<file path="src/rtl/control_unit_pkg.sv">
// ============================================================================
// Module : control_unit_pkg
// Brief  : Shared opcode/func constants, control encodings and bundle type
//          for the pipelined control unit.
// Rev    : 1.0 initial release
// ============================================================================
`default_nettype none

package control_unit_pkg;

    localparam logic [5:0] OP_RTYPE = 6'b000000;
    localparam logic [5:0] OP_BLTZ  = 6'b000001;
    localparam logic [5:0] OP_J     = 6'b000010;
    localparam logic [5:0] OP_JAL   = 6'b000011;
    localparam logic [5:0] OP_BEQ   = 6'b000100;
    localparam logic [5:0] OP_BNE   = 6'b000101;
    localparam logic [5:0] OP_ADDIU = 6'b001001;
    localparam logic [5:0] OP_SLTI  = 6'b001010;
    localparam logic [5:0] OP_ANDI  = 6'b001100;
    localparam logic [5:0] OP_ORI   = 6'b001101;
    localparam logic [5:0] OP_XORI  = 6'b001110;
    localparam logic [5:0] OP_LW    = 6'b100011;
    localparam logic [5:0] OP_SW    = 6'b101011;
    localparam logic [5:0] OP_HALT  = 6'b111111;

    localparam logic [5:0] FN_SLL   = 6'b000000;
    localparam logic [5:0] FN_JR    = 6'b001000;
    localparam logic [5:0] FN_ADD   = 6'b100000;
    localparam logic [5:0] FN_SUB   = 6'b100010;
    localparam logic [5:0] FN_AND   = 6'b100100;
    localparam logic [5:0] FN_OR    = 6'b100101;
    localparam logic [5:0] FN_XOR   = 6'b100110;
    localparam logic [5:0] FN_SLT   = 6'b101010;

    typedef enum logic [3:0] {
        ALU_ADD = 4'b0000,
        ALU_SUB = 4'b0001,
        ALU_AND = 4'b0010,
        ALU_OR  = 4'b0011,
        ALU_XOR = 4'b0100,
        ALU_SLT = 4'b0101,
        ALU_SLL = 4'b0110
    } alu_op_e;

    typedef enum logic [1:0] {
        PC_NEXT   = 2'b00,
        PC_BRANCH = 2'b01,
        PC_JUMP   = 2'b10
    } pc_src_e;

    typedef enum logic [1:0] {
        BR_NONE = 2'b00,
        BR_BEQ  = 2'b01,
        BR_BNE  = 2'b10,
        BR_BLTZ = 2'b11
    } branch_type_e;

    typedef enum logic [1:0] {
        DB_ALU  = 2'b00,
        DB_MEM  = 2'b01,
        DB_LINK = 2'b10
    } db_src_e;

    // Pure decode result; hazard handling is layered on top in control_unit.
    typedef struct packed {
        logic         reg_dst;
        logic         alu_src_b;
        logic         ext_sel;
        alu_op_e      alu_op;
        branch_type_e branch_type;
        logic         mem_wre;
        logic         mem_read;
        logic         reg_wre;
        db_src_e      db_data_src;
        logic         jump_pc_src;
        logic         is_jump;
        logic         is_halt;
    } ctrl_t;

endpackage

`default_nettype wire

</file>
<file path="src/rtl/cu_main_decoder.sv">
// ============================================================================
// Module : cu_main_decoder
// Brief  : Pure combinational Opcode/func decode into the control bundle.
// Rev    : 1.0 initial release
// ============================================================================
`default_nettype none

module cu_main_decoder
    import control_unit_pkg::*;
(
    input  logic [5:0] opcode_i,
    input  logic [5:0] func_i,
    output ctrl_t      ctrl_o
);

    always_comb begin
        ctrl_o        = '0;
        ctrl_o.alu_op = ALU_ADD;
        case (opcode_i)
            OP_RTYPE: begin
                ctrl_o.reg_dst = 1'b1;
                ctrl_o.reg_wre = 1'b1;
                case (func_i)
                    FN_ADD: ctrl_o.alu_op = ALU_ADD;
                    FN_SUB: ctrl_o.alu_op = ALU_SUB;
                    FN_AND: ctrl_o.alu_op = ALU_AND;
                    FN_OR:  ctrl_o.alu_op = ALU_OR;
                    FN_XOR: ctrl_o.alu_op = ALU_XOR;
                    FN_SLT: ctrl_o.alu_op = ALU_SLT;
                    FN_SLL: ctrl_o.alu_op = ALU_SLL;
                    FN_JR: begin
                        ctrl_o.reg_dst     = 1'b0;
                        ctrl_o.reg_wre     = 1'b0;
                        ctrl_o.is_jump     = 1'b1;
                        ctrl_o.jump_pc_src = 1'b1;
                    end
                    default: begin
                        ctrl_o.reg_dst = 1'b0;
                        ctrl_o.reg_wre = 1'b0;
                    end
                endcase
            end
            OP_J:   ctrl_o.is_jump = 1'b1;
            OP_JAL: begin
                ctrl_o.is_jump     = 1'b1;
                ctrl_o.reg_wre     = 1'b1;
                ctrl_o.db_data_src = DB_LINK;
            end
            OP_BEQ, OP_BNE, OP_BLTZ: begin
                ctrl_o.ext_sel = 1'b1;
                ctrl_o.alu_op  = ALU_SUB;
                ctrl_o.branch_type = (opcode_i == OP_BEQ) ? BR_BEQ :
                                     (opcode_i == OP_BNE) ? BR_BNE : BR_BLTZ;
            end
            OP_LW: begin
                ctrl_o.alu_src_b   = 1'b1;
                ctrl_o.ext_sel     = 1'b1;
                ctrl_o.mem_read    = 1'b1;
                ctrl_o.reg_wre     = 1'b1;
                ctrl_o.db_data_src = DB_MEM;
            end
            OP_SW: begin
                ctrl_o.alu_src_b = 1'b1;
                ctrl_o.ext_sel   = 1'b1;
                ctrl_o.mem_wre   = 1'b1;
            end
            OP_ADDIU, OP_SLTI, OP_ANDI, OP_ORI, OP_XORI: begin
                ctrl_o.alu_src_b = 1'b1;
                ctrl_o.reg_wre   = 1'b1;
                ctrl_o.ext_sel   = (opcode_i == OP_ADDIU) || (opcode_i == OP_SLTI);
                case (opcode_i)
                    OP_SLTI: ctrl_o.alu_op = ALU_SLT;
                    OP_ANDI: ctrl_o.alu_op = ALU_AND;
                    OP_ORI:  ctrl_o.alu_op = ALU_OR;
                    OP_XORI: ctrl_o.alu_op = ALU_XOR;
                    default: ctrl_o.alu_op = ALU_ADD;
                endcase
            end
            OP_HALT: ctrl_o.is_halt = 1'b1;
            default: ;
        endcase
    end

endmodule

`default_nettype wire

</file>
<file path="src/rtl/control_unit.sv">
// ============================================================================
// Module : control_unit
// Brief  : Pipeline control: instruction decode plus branch/load-use/halt
//          PC and flush control. Option macro: CU_HALT_LATCH_EN.
// Rev    : 1.0 initial release
// ============================================================================
`default_nettype none

module control_unit
    import control_unit_pkg::*;
(
    input  logic       clk,
    input  logic       reset,
    input  logic [5:0] Opcode,
    input  logic [5:0] func,
    input  logic       Branch,
    input  logic       ControlSrc,
    output logic       PCWre,
    output logic [1:0] PCSrc,
    output logic       JumpPCSrc,
    output logic       RegDst,
    output logic       ALUSrcB,
    output logic       ExtSel,
    output logic [3:0] ALUOp,
    output logic [1:0] BranchType,
    output logic       MemWre,
    output logic       MemRead,
    output logic       RegWre,
    output logic [1:0] DBDataSrc,
    output logic       IF_ID_Flush,
    output logic       ID_EX_Flush,
    output logic       EX_MEM_Flush
);

    ctrl_t dec;
    logic  halt_stall;

    cu_main_decoder u_dec (
        .opcode_i (Opcode),
        .func_i   (func),
        .ctrl_o   (dec)
    );

`ifdef CU_HALT_LATCH_EN
    logic halted_q;
    logic halted_d;

    // A halt squashed by a taken branch in MEM never becomes sticky.
    assign halted_d = halted_q | (dec.is_halt & ~Branch);

    always_ff @(posedge clk) begin
        if (reset) begin
            halted_q <= 1'b0;
        end else begin
            halted_q <= halted_d;
        end
    end

    assign halt_stall = dec.is_halt | (halted_q & ~reset);
`else
    logic unused_clk_reset;
    assign unused_clk_reset = &{1'b0, clk, reset};
    assign halt_stall       = dec.is_halt;
`endif

    assign JumpPCSrc  = dec.jump_pc_src;
    assign RegDst     = dec.reg_dst;
    assign ALUSrcB    = dec.alu_src_b;
    assign ExtSel     = dec.ext_sel;
    assign ALUOp      = dec.alu_op;
    assign BranchType = dec.branch_type;
    assign MemWre     = dec.mem_wre;
    assign MemRead    = dec.mem_read;
    assign RegWre     = dec.reg_wre;
    assign DBDataSrc  = dec.db_data_src;

    // Priority: taken branch > load-use stall > jump/halt in ID.
    always_comb begin
        PCWre        = ~halt_stall;
        PCSrc        = dec.is_jump ? PC_JUMP : PC_NEXT;
        IF_ID_Flush  = dec.is_jump;
        ID_EX_Flush  = 1'b0;
        EX_MEM_Flush = 1'b0;
        if (Branch) begin
            PCWre        = 1'b1;
            PCSrc        = PC_BRANCH;
            IF_ID_Flush  = 1'b1;
            ID_EX_Flush  = 1'b1;
            EX_MEM_Flush = 1'b1;
        end else if (ControlSrc) begin
            PCWre        = 1'b0;
            PCSrc        = PC_NEXT;
            IF_ID_Flush  = 1'b0;
            ID_EX_Flush  = 1'b1;
            EX_MEM_Flush = 1'b0;
        end
    end

endmodule

`default_nettype wire

</file>
<file path="config.mk">
export PLATFORM = asap7
export DESIGN_NAME = control_unit
export DESIGN_NICKNAME = d
export VERILOG_FILES = /design/src/rtl/control_unit_pkg.sv /design/src/rtl/cu_main_decoder.sv /design/src/rtl/control_unit.sv
export SDC_FILE = /design/constraint.sdc
export NUM_CORES = 1
export LEC_CHECK = 0
export ABC_AREA = 1
export BUFFER_PORTS_ARGS = -buffer_cell BUFx3_ASAP7_75t_R
export CORE_MARGIN = 2.5
export CORE_UTILIZATION = 44
export CORNER = BC
export DETAILED_ROUTE_END_ITERATION = 8
export PLACE_DENSITY_LB_ADDON = 0.08
export SLEW_MARGIN = 20
export SYNTH_ARGS = -nofsm -noshare
export SYNTH_HDL_FRONTEND = slang
export SYNTH_SLANG_ARGS = --single-unit
</file>
<file path="constraint.sdc">
# times in ps, capacitances in fF
create_clock -name vclk -period 110
set_input_delay 16.5 -clock vclk [all_inputs]
set_output_delay 16.5 -clock vclk [all_outputs]
set_load 1 [all_outputs]
</file>
* Word level (Yosys, flattened, before mapping)
Index checks and enable logic that the tools add are counted.
** Word-level totals
- Flip-flop bits (word level) :: 0
- Input port bits :: 16
- Output and inout bits :: 21
- Logic and storage cells :: 59
** Operators by class
- Equal/unequal tests :: 20
- Mux-type cells :: 28
- Bitwise gates (word level) :: 1
- Reductions and logical operators :: 10
** Operators with widths (count)
- 6-bit == test (second input constant) :: 9
- 6-bit by 4-bit == test with 1-bit output (second input constant) :: 6
- 7-bit OR reduction :: 3
- 3-bit one-hot mux with 6 select lines :: 1
- 1-bit two-way mux :: 15
- 6-bit by 2-bit == test with 1-bit output (second input constant) :: 2
- 6-bit by 3-bit == test with 1-bit output (second input constant) :: 2
- 6-bit zero test :: 2
- 2-bit two-way mux :: 6
- 3-bit one-hot mux with 4 select lines :: 1
- 4-bit one-hot mux with 3 select lines :: 1
- 5-bit OR reduction :: 2
- 6-bit by 1-bit == test with 1-bit output (second input constant) :: 1
- 1-bit one-hot mux with 2 select lines :: 3
- 2-bit one-hot mux with 2 select lines :: 1
- 3-bit OR reduction :: 1
- 2-bit OR reduction :: 1
- 1-bit logical OR :: 1
- 1-bit inverter :: 1

* Longest topological paths before layout
Gate-level depths: netlist (run 1).
- Word-level depth :: 6
- Mapped depth :: 7

* Hierarchy
A second synthesis (run 1) with hierarchy kept.
** Unflattened totals
- Cells, all modules :: 93
- Area, all modules :: 9.083 sq um
** By module, submodules not included
- cu_main_decoder :: times used 1, cells an instance 85, area an instance 8.267 sq um, seq. area each 0.000 sq um
- control_unit :: times used 1, cells an instance 8, area an instance 0.816 sq um, seq. area each 0.000 sq um

* Worst setup path after synthesis (run 1)
Ideal clock, no wire load.
- Path type :: input port to output port
- From :: input Opcode[3]
- To :: output RegWre
- Arrival time :: 95.4 ps
- Data required time :: 93.5 ps
- Setup slack :: -1.9 ps
- Stages on the path :: 6
- Path buffers :: 1
- Cells stage by stage :: BUFx6f > INVx5 > NOR2x2 > AND3x1 > NOR3x1 > NAND2x1
** On the way
- Cells in the longest elaborated chain, start to end :: 3
- Elaborated cells on any way between the ends :: 10
- Those cells by class :: 7 x eq/ne; 1 x mux; 2 x reduce/logical
** RTL lines
- start: declaration :: line control_unit.sv:14 : input logic [5:0] Opcode,
- 6-bit by 2-bit == test with 1-bit output (tied with other cells) :: line cu_main_decoder.sv:19 : case (opcode_i)
- 7-bit OR reduction (no source line)
- 1-bit one-hot mux with 2 select lines (*) :: line cu_main_decoder.sv:19
- end: declaration :: line control_unit.sv:28 : output logic RegWre,
Mark *: on every way between the ends. The rest lies on a longest branch, timed or not.

* Final worst setup path (run 1)
- From :: input Opcode[2]
- To :: output IF_ID_Flush
** On the way
- Cells in the longest elaborated chain, start to end :: 5
- Elaborated cells on any way between the ends :: 7
- Those cells by class :: 2 x eq/ne; 3 x mux; 2 x reduce/logical
** RTL lines
- 6-bit by 2-bit == test with 1-bit output :: line cu_main_decoder.sv:19
- 2-bit OR reduction (no source line)
- 1-bit one-hot mux with 2 select lines (*) :: line cu_main_decoder.sv:19
- 1-bit two-way mux (*) :: line control_unit.sv:90 : end else if (ControlSrc) begin
- 1-bit two-way mux (*) :: line control_unit.sv:84 : if (Branch) begin
- end: declaration :: line control_unit.sv:30 : output logic IF_ID_Flush,
Marks and branches as above.

==> qor.json, run 1 <==
{
  "result_of_the_run": "finished, violations left",
  "violations": "setup timing",
  "regArea_um2": 0,
  "synth_top_cell_by_area": "NOR2x1",
  "setup_ws_ps": -21.54,
  "clockPowerShare_pct": 0,
  "detailroute.via_count": 858,
  "core-area_um2": 17.93,
  "gp_routability_congestion": 0.4817,
  "synthDominantCellAreaShare_pct": 18.75,
  "io_buffer_count": 34,
  "synth_xor_xnor_area_share_pct": 0,
  "synth_comb_area_leader": "simple AND/OR/NAND/NOR gates",
  "path_class": "primary input to output pin",
  "n_clock_buffer": 0,
  "die_area_um2": 90.02,
  "worst_setup_path_end_kind": "output pin",
  "floorplan.initialDensity_pct": 49.43,
  "min_path_cells": 2,
  "seq_area_frac_synth_pct": 0,
  "p_sw_mw": 0.06454,
  "min_period_over_period_pct": 119.6,
  "synth_common_cells": "NOR2x1, INVx1, NAND2x1",
  "power_per_cell_area_nw_per_um2": 8466,
  "global_route.usage.total_pct": 3.801,
  "n_antenna_cell": 0,
  "mean_number_of_vias_per_cell": 5.138,
  "timing.setup.tns_ps": -220.5,
  "fin_nets": 155,
  "hold_viol_final": 0,
  "grt-ovfl-total": 0,
  "worst_hold_startpoint": "Branch",
  "grt_pass1_vias": 921,
  "critical_path.max_fanout": 7,
  "synthesized_area_fraction_occupied_by_and_or_nand_nor_cells_pct": 68.59,
  "final-setup-viol-count": 16,
  "worst_slew_margin_rel_pct": 89.91,
  "preCtsSetupSlack_ps": -28.27,
  "critical_path.startpoint_type": "primary input",
  "post_synth_fa_ha_maj_area_fraction_pct": 0,
  "achievable-frequency_mhz": 7602,
  "io-pin-count": 37,
  "quantity_of_hold_fixing_buffers_added_after_cts": 0,
  "die_h_um": 9.488,
  "die_x_um": 9.488,
  "rsz0062_at_grt": "yes",
  "first_pass_iters": 2,
  "row_count": 15,
  "timing.critical_path.arrival_ps": 115,
  "routed_wirelength_um": 276,
  "drtAntennaViolNets": 0,
  "mappedNetlistNets": 107,
  "yosys.cell_count.top_type": "NOR2x1",
  "crit_required_ps": 94,
  "power_switching_share_pct": 48.96,
  "yosys_warnings": 1,
  "largest_net_degree_at_the_start_of_global_routing": 8,
  "period_needed_ps": 131.5,
  "synthDistinctLibCells": 21,
  "hpwl_um": 231.1,
  "wl_per_cell_um": 1.653,
  "syn_area_um2": 8.865,
  "share_comb_of_total_power_pct": 100.0,
  "area_growth_pct": 75.65,
  "tightest_slew_ps": 32.30,
  "drt_first_iter_violations": 3,
  "compound_cell_area_share_of_the_yosys_netlist_pct": 12.99,
  "max-cap-violations": 0,
  "layout-drive-gt1-share_pct": 62.04,
  "synth_area_leaders": "NOR2x1, NAND2x1, NAND3x1",
  "avgSynthCellArea_um2": 0.09742,
  "power.internal_mw": 0.06727,
  "drc": 0,
  "cellLeakagePower_nw": 11.61,
  "synthCells": 91,
  "fillers": 89,
  "grt_first_pass_wirelength_um": 453,
  "timing_max_transition_violations_final": 0,
  "power.share.sequential_pct": 0,
  "placed_cell_area_um2": 13.84,
  "holdCritPathClass": "primary input to output pin",
  "finalInstanceArea_um2": 15.57,
  "flops_and_latches": 0,
  "hold-worst-slack_ps": 56.38,
  "hold_endpoint": "EX_MEM_Flush",
  "vdd_drop_max_uv": 2073
}
## cell families (layout without fill, tap and decap cells)
| group | count (synthesis) | after routing |
|---|---|---|
| buf+inv | 23 | 69 |
| simple gates | 57 | 57 |
| compound gates | 10 | 10 |
| other cells | 1 | 1 |
## critical path: stages
cell     delay (ps)
BUFx4f           15
NOR2x2            9
AND3x1           21
BUFx6f           16
AOI21x1          11
OAI21x1          10
BUFx3            13
## layout make-up
class / count / area, µm² / share of cell area, %
Tap cell: 30 / 0.8748 / 5.618
Timing Repair Buffer: 54 / 5.715 / 36.70
Inverter: 15 / 0.8019 / 5.150
Tie cell: 1 / 0.04374 / 0.2809
Multi-Input combinational cell: 67 / 8.136 / 52.25
## layout by cell type, fill, tap and decap left out, drive strengths merged, types with 3 or more instances in the layout
cell type,synthesis,routed
AND2,3,3
AND3,5,5
BUF,8,54
INV,15,15
NAND2,15,15
NAND3,5,5
NOR2,22,22
NOR3,5,5
OAI21,6,6
## stage by stage
| stage | std cells | total power [mW] | util, % |
|---|---|---|---|
| 3_3_place_gp | 167 | 0.1090 | 77.15 |
| 2_1_floorplan | 91 | 0.06560 | - |
| 4_1_cts | 167 | 0.1314 | 86.42 |
| 5_1_grt | 167 | 0.1368 | 86.83 |
| 3_5_place_dp | 167 | 0.1099 | 77.15 |
| 6_report | 167 | 0.1318 | 86.83 |
## what timing repair did
item | 4_1_cts | 5_1_grt
endpoints found under the setup margin | 17 | 17
setup buffers | 1 | 0
pin swaps | 16 | 6
gates resized for setup | 34 | 2
gates cloned | 0 | 0
## worst max path at each step
stage | start | to | slack, ps | cells after the start
2_1_floorplan | Opcode[0] | IF_ID_Flush | -0.05 | 6
3_3_place_gp | Opcode[4] | RegWre | -27 | 8
3_5_place_dp | Opcode[5] | IF_ID_Flush | -28 | 7
4_1_cts | Opcode[1] | IF_ID_Flush | -23 | 7
5_1_grt | Opcode[4] | IF_ID_Flush | -25 | 7
6_report | Opcode[2] | IF_ID_Flush | -22 | 7
## routing by layer
layer	vias up	routed length [µm]	global-route usage [%]
M6	0	0	0
M4	22	25	1.315
M1	365	-	-
M3	39	145	9.119
M2	432	77	6.078
M5	0	28	1.650
M7	-	0	0
## power by group through the flow
stage               clock network [mW]  logic, mW  registers [mW]
floorplan                            0     0.0656               0
global placement                     0      0.109               0
detailed placement                   0      0.110               0
CTS                                  0      0.131               0
global route                         0      0.137               0
finish                               0      0.132               0
(Power assumes the default switching activity.)
==> run 2, diff against run 1 <==
--- a/config.mk
+++ b/config.mk
@@ -5,10 +5,9 @@
 export SDC_FILE = /design/constraint.sdc
 export NUM_CORES = 1
 export LEC_CHECK = 0
-export ABC_AREA = 1
 export BUFFER_PORTS_ARGS = -buffer_cell BUFx3_ASAP7_75t_R
 export CORE_MARGIN = 2.5
-export CORE_UTILIZATION = 44
+export CORE_UTILIZATION = 42
 export CORNER = BC
 export DETAILED_ROUTE_END_ITERATION = 8
 export PLACE_DENSITY_LB_ADDON = 0.08
==> run 2 against run 1 <==
The run still ends with setup timing unresolved. Maximum frequency fell by 9.7%. Setup slack got worse by 14 ps. Die area fell by 5.7%. Critical path depth fell by 1. Combinational power rose by 17%. Cell area fell by 5.1%. Clock-buffer cell count did not move. Wire length rose by 34%. Synthesized cell count fell by 11%. Core utilization rose by 7.2 points. Critical endpoint is now PCSrc[1]. Highest routed layer unchanged.
==> qor.json, run 2 <==
{
  "power.share.sequential_pct": 0,
  "hold_viol_final": 0,
  "fin_nets": 150,
  "power.internal_mw": 0.09379,
  "critical_path.max_fanout": 3,
  "clockPowerShare_pct": 0,
  "hpwl_um": 239.2,
  "worst_setup_path_end_kind": "output pin",
  "rsz0062_at_grt": "yes",
  "n_clock_buffer": 0,
  "route.layer.m2.wl_um": 130,
  "synth_top_cell_by_area": "AND2x2",
  "detailroute.via_count": 1025,
  "die_x_um": 9.215,
  "synth_area_leaders": "AND2x2, AO32x1, NOR2x1",
  "finalInstanceArea_um2": 14.78,
  "synth_common_cells": "INVx1, AND2x2, BUFx2, NOR2x1, AO32x1",
  "power_per_cell_area_nw_per_um2": 10490,
  "drt_first_iter_violations": 21,
  "io_buffer_count": 34,
  "seq_area_frac_synth_pct": 0,
  "yosys_warnings": 1,
  "avgSynthCellArea_um2": 0.09216,
  "p_total_mw": 0.1551,
  "floorplan.initialDensity_pct": 47.50,
  "path_class": "primary input to output pin",
  "holdCritPathClass": "primary input to output pin",
  "die_h_um": 9.215,
  "cellLeakagePower_nw": 11.42,
  "timing_max_transition_violations_final": 0,
  "wl_per_cell_um": 2.319,
  "core-area_um2": 15.72,
  "mean_number_of_vias_per_cell": 6.406,
  "period_needed_ps": 145.7,
  "share_comb_of_total_power_pct": 100.0,
  "route.m4.wl_um": 50,
  "power_switching_share_pct": 39.51,
  "n_antenna_cell": 0,
  "p_sw_mw": 0.06126,
  "timing.critical_path.arrival_ps": 129,
  "grt-ovfl-total": 0,
  "gp_routability_congestion": 0.4950,
  "drtAntennaViolNets": 0,
  "achievable-frequency_mhz": 6863,
  "largest_net_degree_at_the_start_of_global_routing": 10,
  "yosys.cell_count.top_type": "INVx1",
  "synthCells": 81,
  "min_period_over_period_pct": 132.5,
  "drc": 0,
  "syn_area_um2": 7.465,
  "placed_cell_area_um2": 12.74,
  "max-cap-violations": 0,
  "critPathSlowestCell": "OR4x1",
  "top_layer_used": "M5",
  "vdd_drop_max_uv": 2966,
  "io-pin-count": 37,
  "violations": "setup timing",
  "crit_required_ps": 94,
  "row_count": 14,
  "regArea_um2": 0,
  "most_common_cell_after_layout_fill_and_taps_aside": "BUFx3",
  "global_route.usage.total_pct": 4.124,
  "critical_path.startpoint_type": "primary input",
  "synthDistinctLibCells": 25,
  "fillers": 46,
  "worst_slew_margin_rel_pct": 91.96,
  "result_of_the_run": "finished, violations left",
  "mappedNetlistNets": 97,
  "worstPathCellList": "BUFx12f > OR4x1 > NOR2x2 > AO32x1 > AND3x2 > BUFx3",
  "dr_wl_m3_um": 175,
  "first_pass_iters": 3,
  "most_frequent_cells_in_the_layout": "BUFx3, INVx1, BUFx6f",
  "routed_wirelength_um": 371,
  "die_area_um2": 84.92,
  "critical-path-max-stage-delay_ps": 34,
  "synthDominantCellAreaShare_pct": 9.375,
  "grt_pass1_vias": 938,
  "final-setup-viol-count": 17,
  "quantity_of_hold_fixing_buffers_added_after_cts": 0,
  "setup_ws_ps": -35.71,
  "layout-drive-gt1-share_pct": 67.42,
  "flops_and_latches": 0,
  "grt_first_pass_wirelength_um": 476,
  "tightest_slew_ps": 25.74,
  "area_growth_pct": 98.05
}
run 2: power by group through the flow:
stage	combinational [mW]	sequential [mW]	clock [mW]
finish	0.155	0	0
global route	0.159	0	0
CTS	0.146	0	0
detailed placement	0.122	0	0
global placement	0.121	0	0
floorplan	0.0752	0	0
run 2: cell families (layout without fill, tap and decap cells):
group | count (synthesis) | after routing | share of synthesized area [%]
AOI/OAI and AO/OA | 21 | 21 | 31.84
xor gates and xnor gates | 2 | 2 | 4.297
adders and majority gates | 1 | 1 | 1.758
other | 1 | 1 | 0.5859
buffers and inverters | 21 | 72 | 18.36
and+or+nand+nor | 35 | 35 | 43.16
run 2: repair_timing:
| item | in CTS | in global routing |
|---|---|---|
| cloned | 0 | 0 |
| gates resized for setup | 26 | 6 |
| setup buffers | 3 | 1 |
| pin swaps | 12 | 9 |
| endpoints found under the setup margin | 17 | 17 |
run 2: metal layers:
layer	global-route usage (%)	vias to the layer above
M5	1.185	0
M4	2.159	14
M1	-	380
M7	0	-
M6	0	0
M2	8.473	523
M3	8.130	108
run 2: worst paths after layout:
check | from | end | depth (start not counted)
setup / recovery | Opcode[3] | PCSrc[1] | 6
hold / removal | Branch | PCSrc[0] | 2
run 2: final cells by class:
cell class                      count  area, µm²  area share, %
Tap cell                           28     0.8165          5.523
Tie cell                            1    0.04374         0.2959
Multi-Input combinational cell     59      6.459          43.69
Inverter                           11     0.4957          3.353
Timing Repair Buffer               61      6.969          47.14
run 2: worst max-delay path, delay by kind of cell:
family          cells  cell delay (ps)
compound gates      1               22
buf+inv             2               23
simple gates        3               66
run 2: metrics by stage:
step,TNS [ps],worst slack (ps),std cells,hold slack [ps],utilization [%]
floorplan,-55.27,-21.87,81,38.55,-
global placement,-440.8,-33.12,156,57.40,81.08
detailed placement,-452.6,-33.67,156,58.00,81.08
CTS,-395.2,-31.98,159,58.13,92.02
global route,-436.8,-38.60,160,59.78,94.06
finish,-402.3,-35.71,160,59.14,94.06
==> run 3, diff against run 2 <==
--- a/config.mk
+++ b/config.mk
@@ -10,7 +10,7 @@
 export CORE_UTILIZATION = 42
 export CORNER = BC
 export DETAILED_ROUTE_END_ITERATION = 8
-export PLACE_DENSITY_LB_ADDON = 0.08
+export PLACE_DENSITY = 0.92
 export SLEW_MARGIN = 20
 export SYNTH_ARGS = -nofsm -noshare
 export SYNTH_HDL_FRONTEND = slang
==> run 3 against run 2 <==
The flow now stops in global routing (5_1_grt). Synthesized cell count unchanged. Area after synthesis unchanged.
==> qor.json, run 3 <==
{
  "result_of_the_run": "aborted with a tool error",
  "stop_stage": "global routing (5_1_grt)",
  "flow.first_error": "[ERROR DPL-0033] detailed placement checks failed during check placement.",
  "worst_path_end_type": "top-level output",
  "io_buffer_count": 34,
  "hpwl_um": 259.7,
  "io-pin-count": 37,
  "yosys.cell_count.top_type": "INVx1",
  "avgSynthCellArea_um2": 0.09216,
  "place.detailed.instances": 162,
  "preCtsSetupSlack_ps": -35.09,
  "row_count": 14,
  "die_x_um": 9.215,
  "seq_area_frac_synth_pct": 0,
  "synth_common_cells": "INVx1, AND2x2, BUFx2, NOR2x1, AO32x1",
  "syn_area_um2": 7.465,
  "floorplan.initialDensity_pct": 47.50,
  "gp_routability_congestion": 0.4882,
  "synthDistinctLibCells": 25,
  "largest_net_degree_at_the_start_of_global_routing": 10,
  "synthDominantCellAreaShare_pct": 9.375,
  "synth_top_cell_by_area": "AND2x2",
  "yosys_warnings": 1,
  "quantity_of_hold_fixing_buffers_added_after_cts": 0,
  "synth_area_leaders": "AND2x2, AO32x1, NOR2x1",
  "mappedNetlistNets": 97,
  "die_h_um": 9.215,
  "synthCells": 81,
  "grt_repair_worst_endpoint": "PCSrc[1]"
}
## run 3: cell counts after synthesis
Identical to the previous run, type by type.
## run 3: cells by family after synthesis
kind of cell / Yosys count / share of synthesized area [%]
simple gates: 35 / 43.16
compound gates: 21 / 31.84
buf+inv: 21 / 18.36
xor+xnor: 2 / 4.297
fa+ha+maj: 1 / 1.758
other cells: 1 / 0.5859
## run 3: stage by stage
step	instance area [µm²]	setup TNS, ps	hold slack (ps)
after floorplan	8.281	-55.27	38.55
after global placement	13.27	-438.8	57.47
after detailed placement	13.27	-460.6	57.80
after CTS	14.49	-406.3	57.78
## run 3: repair_timing
| item | CTS |
|---|---|
| hold endpoints to repair | 0 |
| pin swaps | 10 |
| resized for setup | 23 |
| setup buffers | 2 |
| endpoints found under the setup margin | 17 |
==> run 4, diff against run 3 <==
--- a/config.mk
+++ b/config.mk
@@ -6,11 +6,11 @@
 export NUM_CORES = 1
 export LEC_CHECK = 0
 export BUFFER_PORTS_ARGS = -buffer_cell BUFx3_ASAP7_75t_R
-export CORE_MARGIN = 2.5
-export CORE_UTILIZATION = 42
+export CORE_AREA = 2.5 2.5 10.6 10.8
 export CORNER = BC
 export DETAILED_ROUTE_END_ITERATION = 8
-export PLACE_DENSITY = 0.92
+export DIE_AREA = 0 0 13.1 13.3
+export PLACE_DENSITY_LB_ADDON = 0.15
 export SLEW_MARGIN = 20
 export SYNTH_ARGS = -nofsm -noshare
 export SYNTH_HDL_FRONTEND = slang
==> constraint.sdc (replaced) <==
# times in ps, capacitances in fF
create_clock -name vclk -period 145
set_input_delay 21.75 -clock vclk [all_inputs]
set_output_delay 21.75 -clock vclk [all_outputs]
set_load 1 [all_outputs]
==> run 4 against run 3 <==
The flow now finishes, with violations (setup timing).
==> qor.json, run 4 (synthesized netlist as in run 2, its figures left out) <==
{
  "crit_required_ps": 123,
  "power_switching_share_pct": 38.80,
  "die_h_um": 13.30,
  "cellLeakagePower_nw": 10.98,
  "setup_ws_ps": -7.357,
  "result_of_the_run": "finished, violations left",
  "quantity_of_hold_fixing_buffers_added_after_cts": 0,
  "grt_pass1_vias": 919,
  "worst_slew_margin_rel_pct": 92.23,
  "area_growth_pct": 106.6,
  "first_pass_iters": 3,
  "period_needed_ps": 152.4,
  "row_count": 30,
  "io-pin-count": 37,
  "n_antenna_cell": 0,
  "p_sw_mw": 0.04294,
  "drc": 0,
  "holdCritPathClass": "primary input to output pin",
  "io_buffer_count": 34,
  "finalNonFillerCells": 195,
  "most_frequent_cells_in_the_layout": "BUFx3, BUFx6f, INVx1",
  "drt_first_iter_violations": 5,
  "n_clock_buffer": 0,
  "most_common_cell_after_layout_fill_and_taps_aside": "BUFx3",
  "critPathSlowestCell": "OR4x1",
  "grt_first_pass_wirelength_um": 454,
  "violations": "setup timing",
  "layout-drive-gt1-share_pct": 68.15,
  "path_class": "primary input to output pin",
  "clockPowerShare_pct": 0,
  "max-cap-violations": 0,
  "critical_path.startpoint_type": "primary input",
  "largest_net_degree_at_the_start_of_global_routing": 10,
  "hpwl_um": 273.6,
  "wl_per_cell_um": 1.585,
  "hold-worst-slack_ps": 67.94,
  "power.internal_mw": 0.06771,
  "critical-path-max-stage-delay_ps": 34,
  "timing.critical_path.arrival_ps": 131,
  "place.detailed.instances": 189,
  "preCtsSetupSlack_ps": -13.76,
  "timing.setup.tns_ps": -16.15,
  "flops_and_latches": 0,
  "share_comb_of_total_power_pct": 100.0,
  "finalInstanceArea_um2": 15.43,
  "hold_viol_final": 0,
  "die_area_um2": 174.2,
  "fin_nets": 153,
  "worst_setup_path_end_kind": "output pin",
  "gp_routability_congestion": 0.4807,
  "mean_number_of_vias_per_cell": 4.744,
  "power_per_cell_area_nw_per_um2": 7173,
  "timing_max_transition_violations_final": 0,
  "placed_cell_area_um2": 13.63,
  "regArea_um2": 0,
  "grt-ovfl-total": 0,
  "rsz0062_at_grt": "yes",
  "drtAntennaViolNets": 0,
  "final-setup-viol-count": 5,
  "global_route.usage.total_pct": 1.976,
  "tightest_slew_ps": 24.86,
  "power.share.sequential_pct": 0,
  "die_x_um": 13.10,
  "min_period_over_period_pct": 105.1,
  "worstPathCellList": "BUFx6f > OR4x1 > NOR2x2 > AO32x1 > AND3x2 > BUFx3",
  "achievable-frequency_mhz": 6564,
  "floorplan.initialDensity_pct": 11.45,
  "detailroute.via_count": 925,
  "core-area_um2": 65.17,
  "vdd_drop_max_uv": 621.0,
  "routed_wirelength_um": 309,
  "critical_path.max_fanout": 2
}
==> run 4: stage by stage <==
step / total power [mW] / util [%]
after floorplan: 0.04918 / -
after global placement: 0.09300 / 20.92
after detailed placement: 0.09302 / 20.92
after CTS: 0.1028 / 22.37
after global routing: 0.1156 / 23.67
final: 0.1107 / 23.67
==> run 4: layout make-up <==
type	instances	area (µm²)
Timing Repair Buffer	64	6.663
Inverter	11	0.5103
Tie cell	1	0.04374
Tap cell	60	1.750
Fill cell	312	49.75
Multi-Input combinational cell	59	6.459
==> run 4: per-layer routing <==
layer	vias to the layer above	wire, µm	GRT usage (%)
M1	386	-	-
M2	475	94	3.294
M3	39	149	4.204
M4	25	39	1.372
M5	0	25	0.7346
M6	0	0	0
M7	-	0	0
==> run 4: critical path, delay by kind of cell <==
kind	cells	cell delay [ps]
simple gates	3	65
buf+inv	2	22
compound gates	1	21
==> run 4: path summary, 6_finish.rpt <==
path                  start        to  slack (ps)  depth (start not counted)
hold / removal       Branch  PCSrc[0]          68                          2
setup / recovery  Opcode[2]  PCSrc[1]          -7                          6
==> run 4: power groups by stage <==
stage / combinational [mW] / clock (mW) / sequential (mW)
floorplan: 0.0492 / 0 / 0
global placement: 0.0930 / 0 / 0
detailed placement: 0.0930 / 0 / 0
CTS: 0.103 / 0 / 0
global route: 0.116 / 0 / 0
finish: 0.111 / 0 / 0
==> run 4: repair_timing <==
action | 4_1_cts | 5_1_grt
resized for setup | 16 | 14
pin swaps | 9 | 11
cloned | 0 | 1
setup buffers | 3 | 2
setup endpoints to repair | 11 | 12
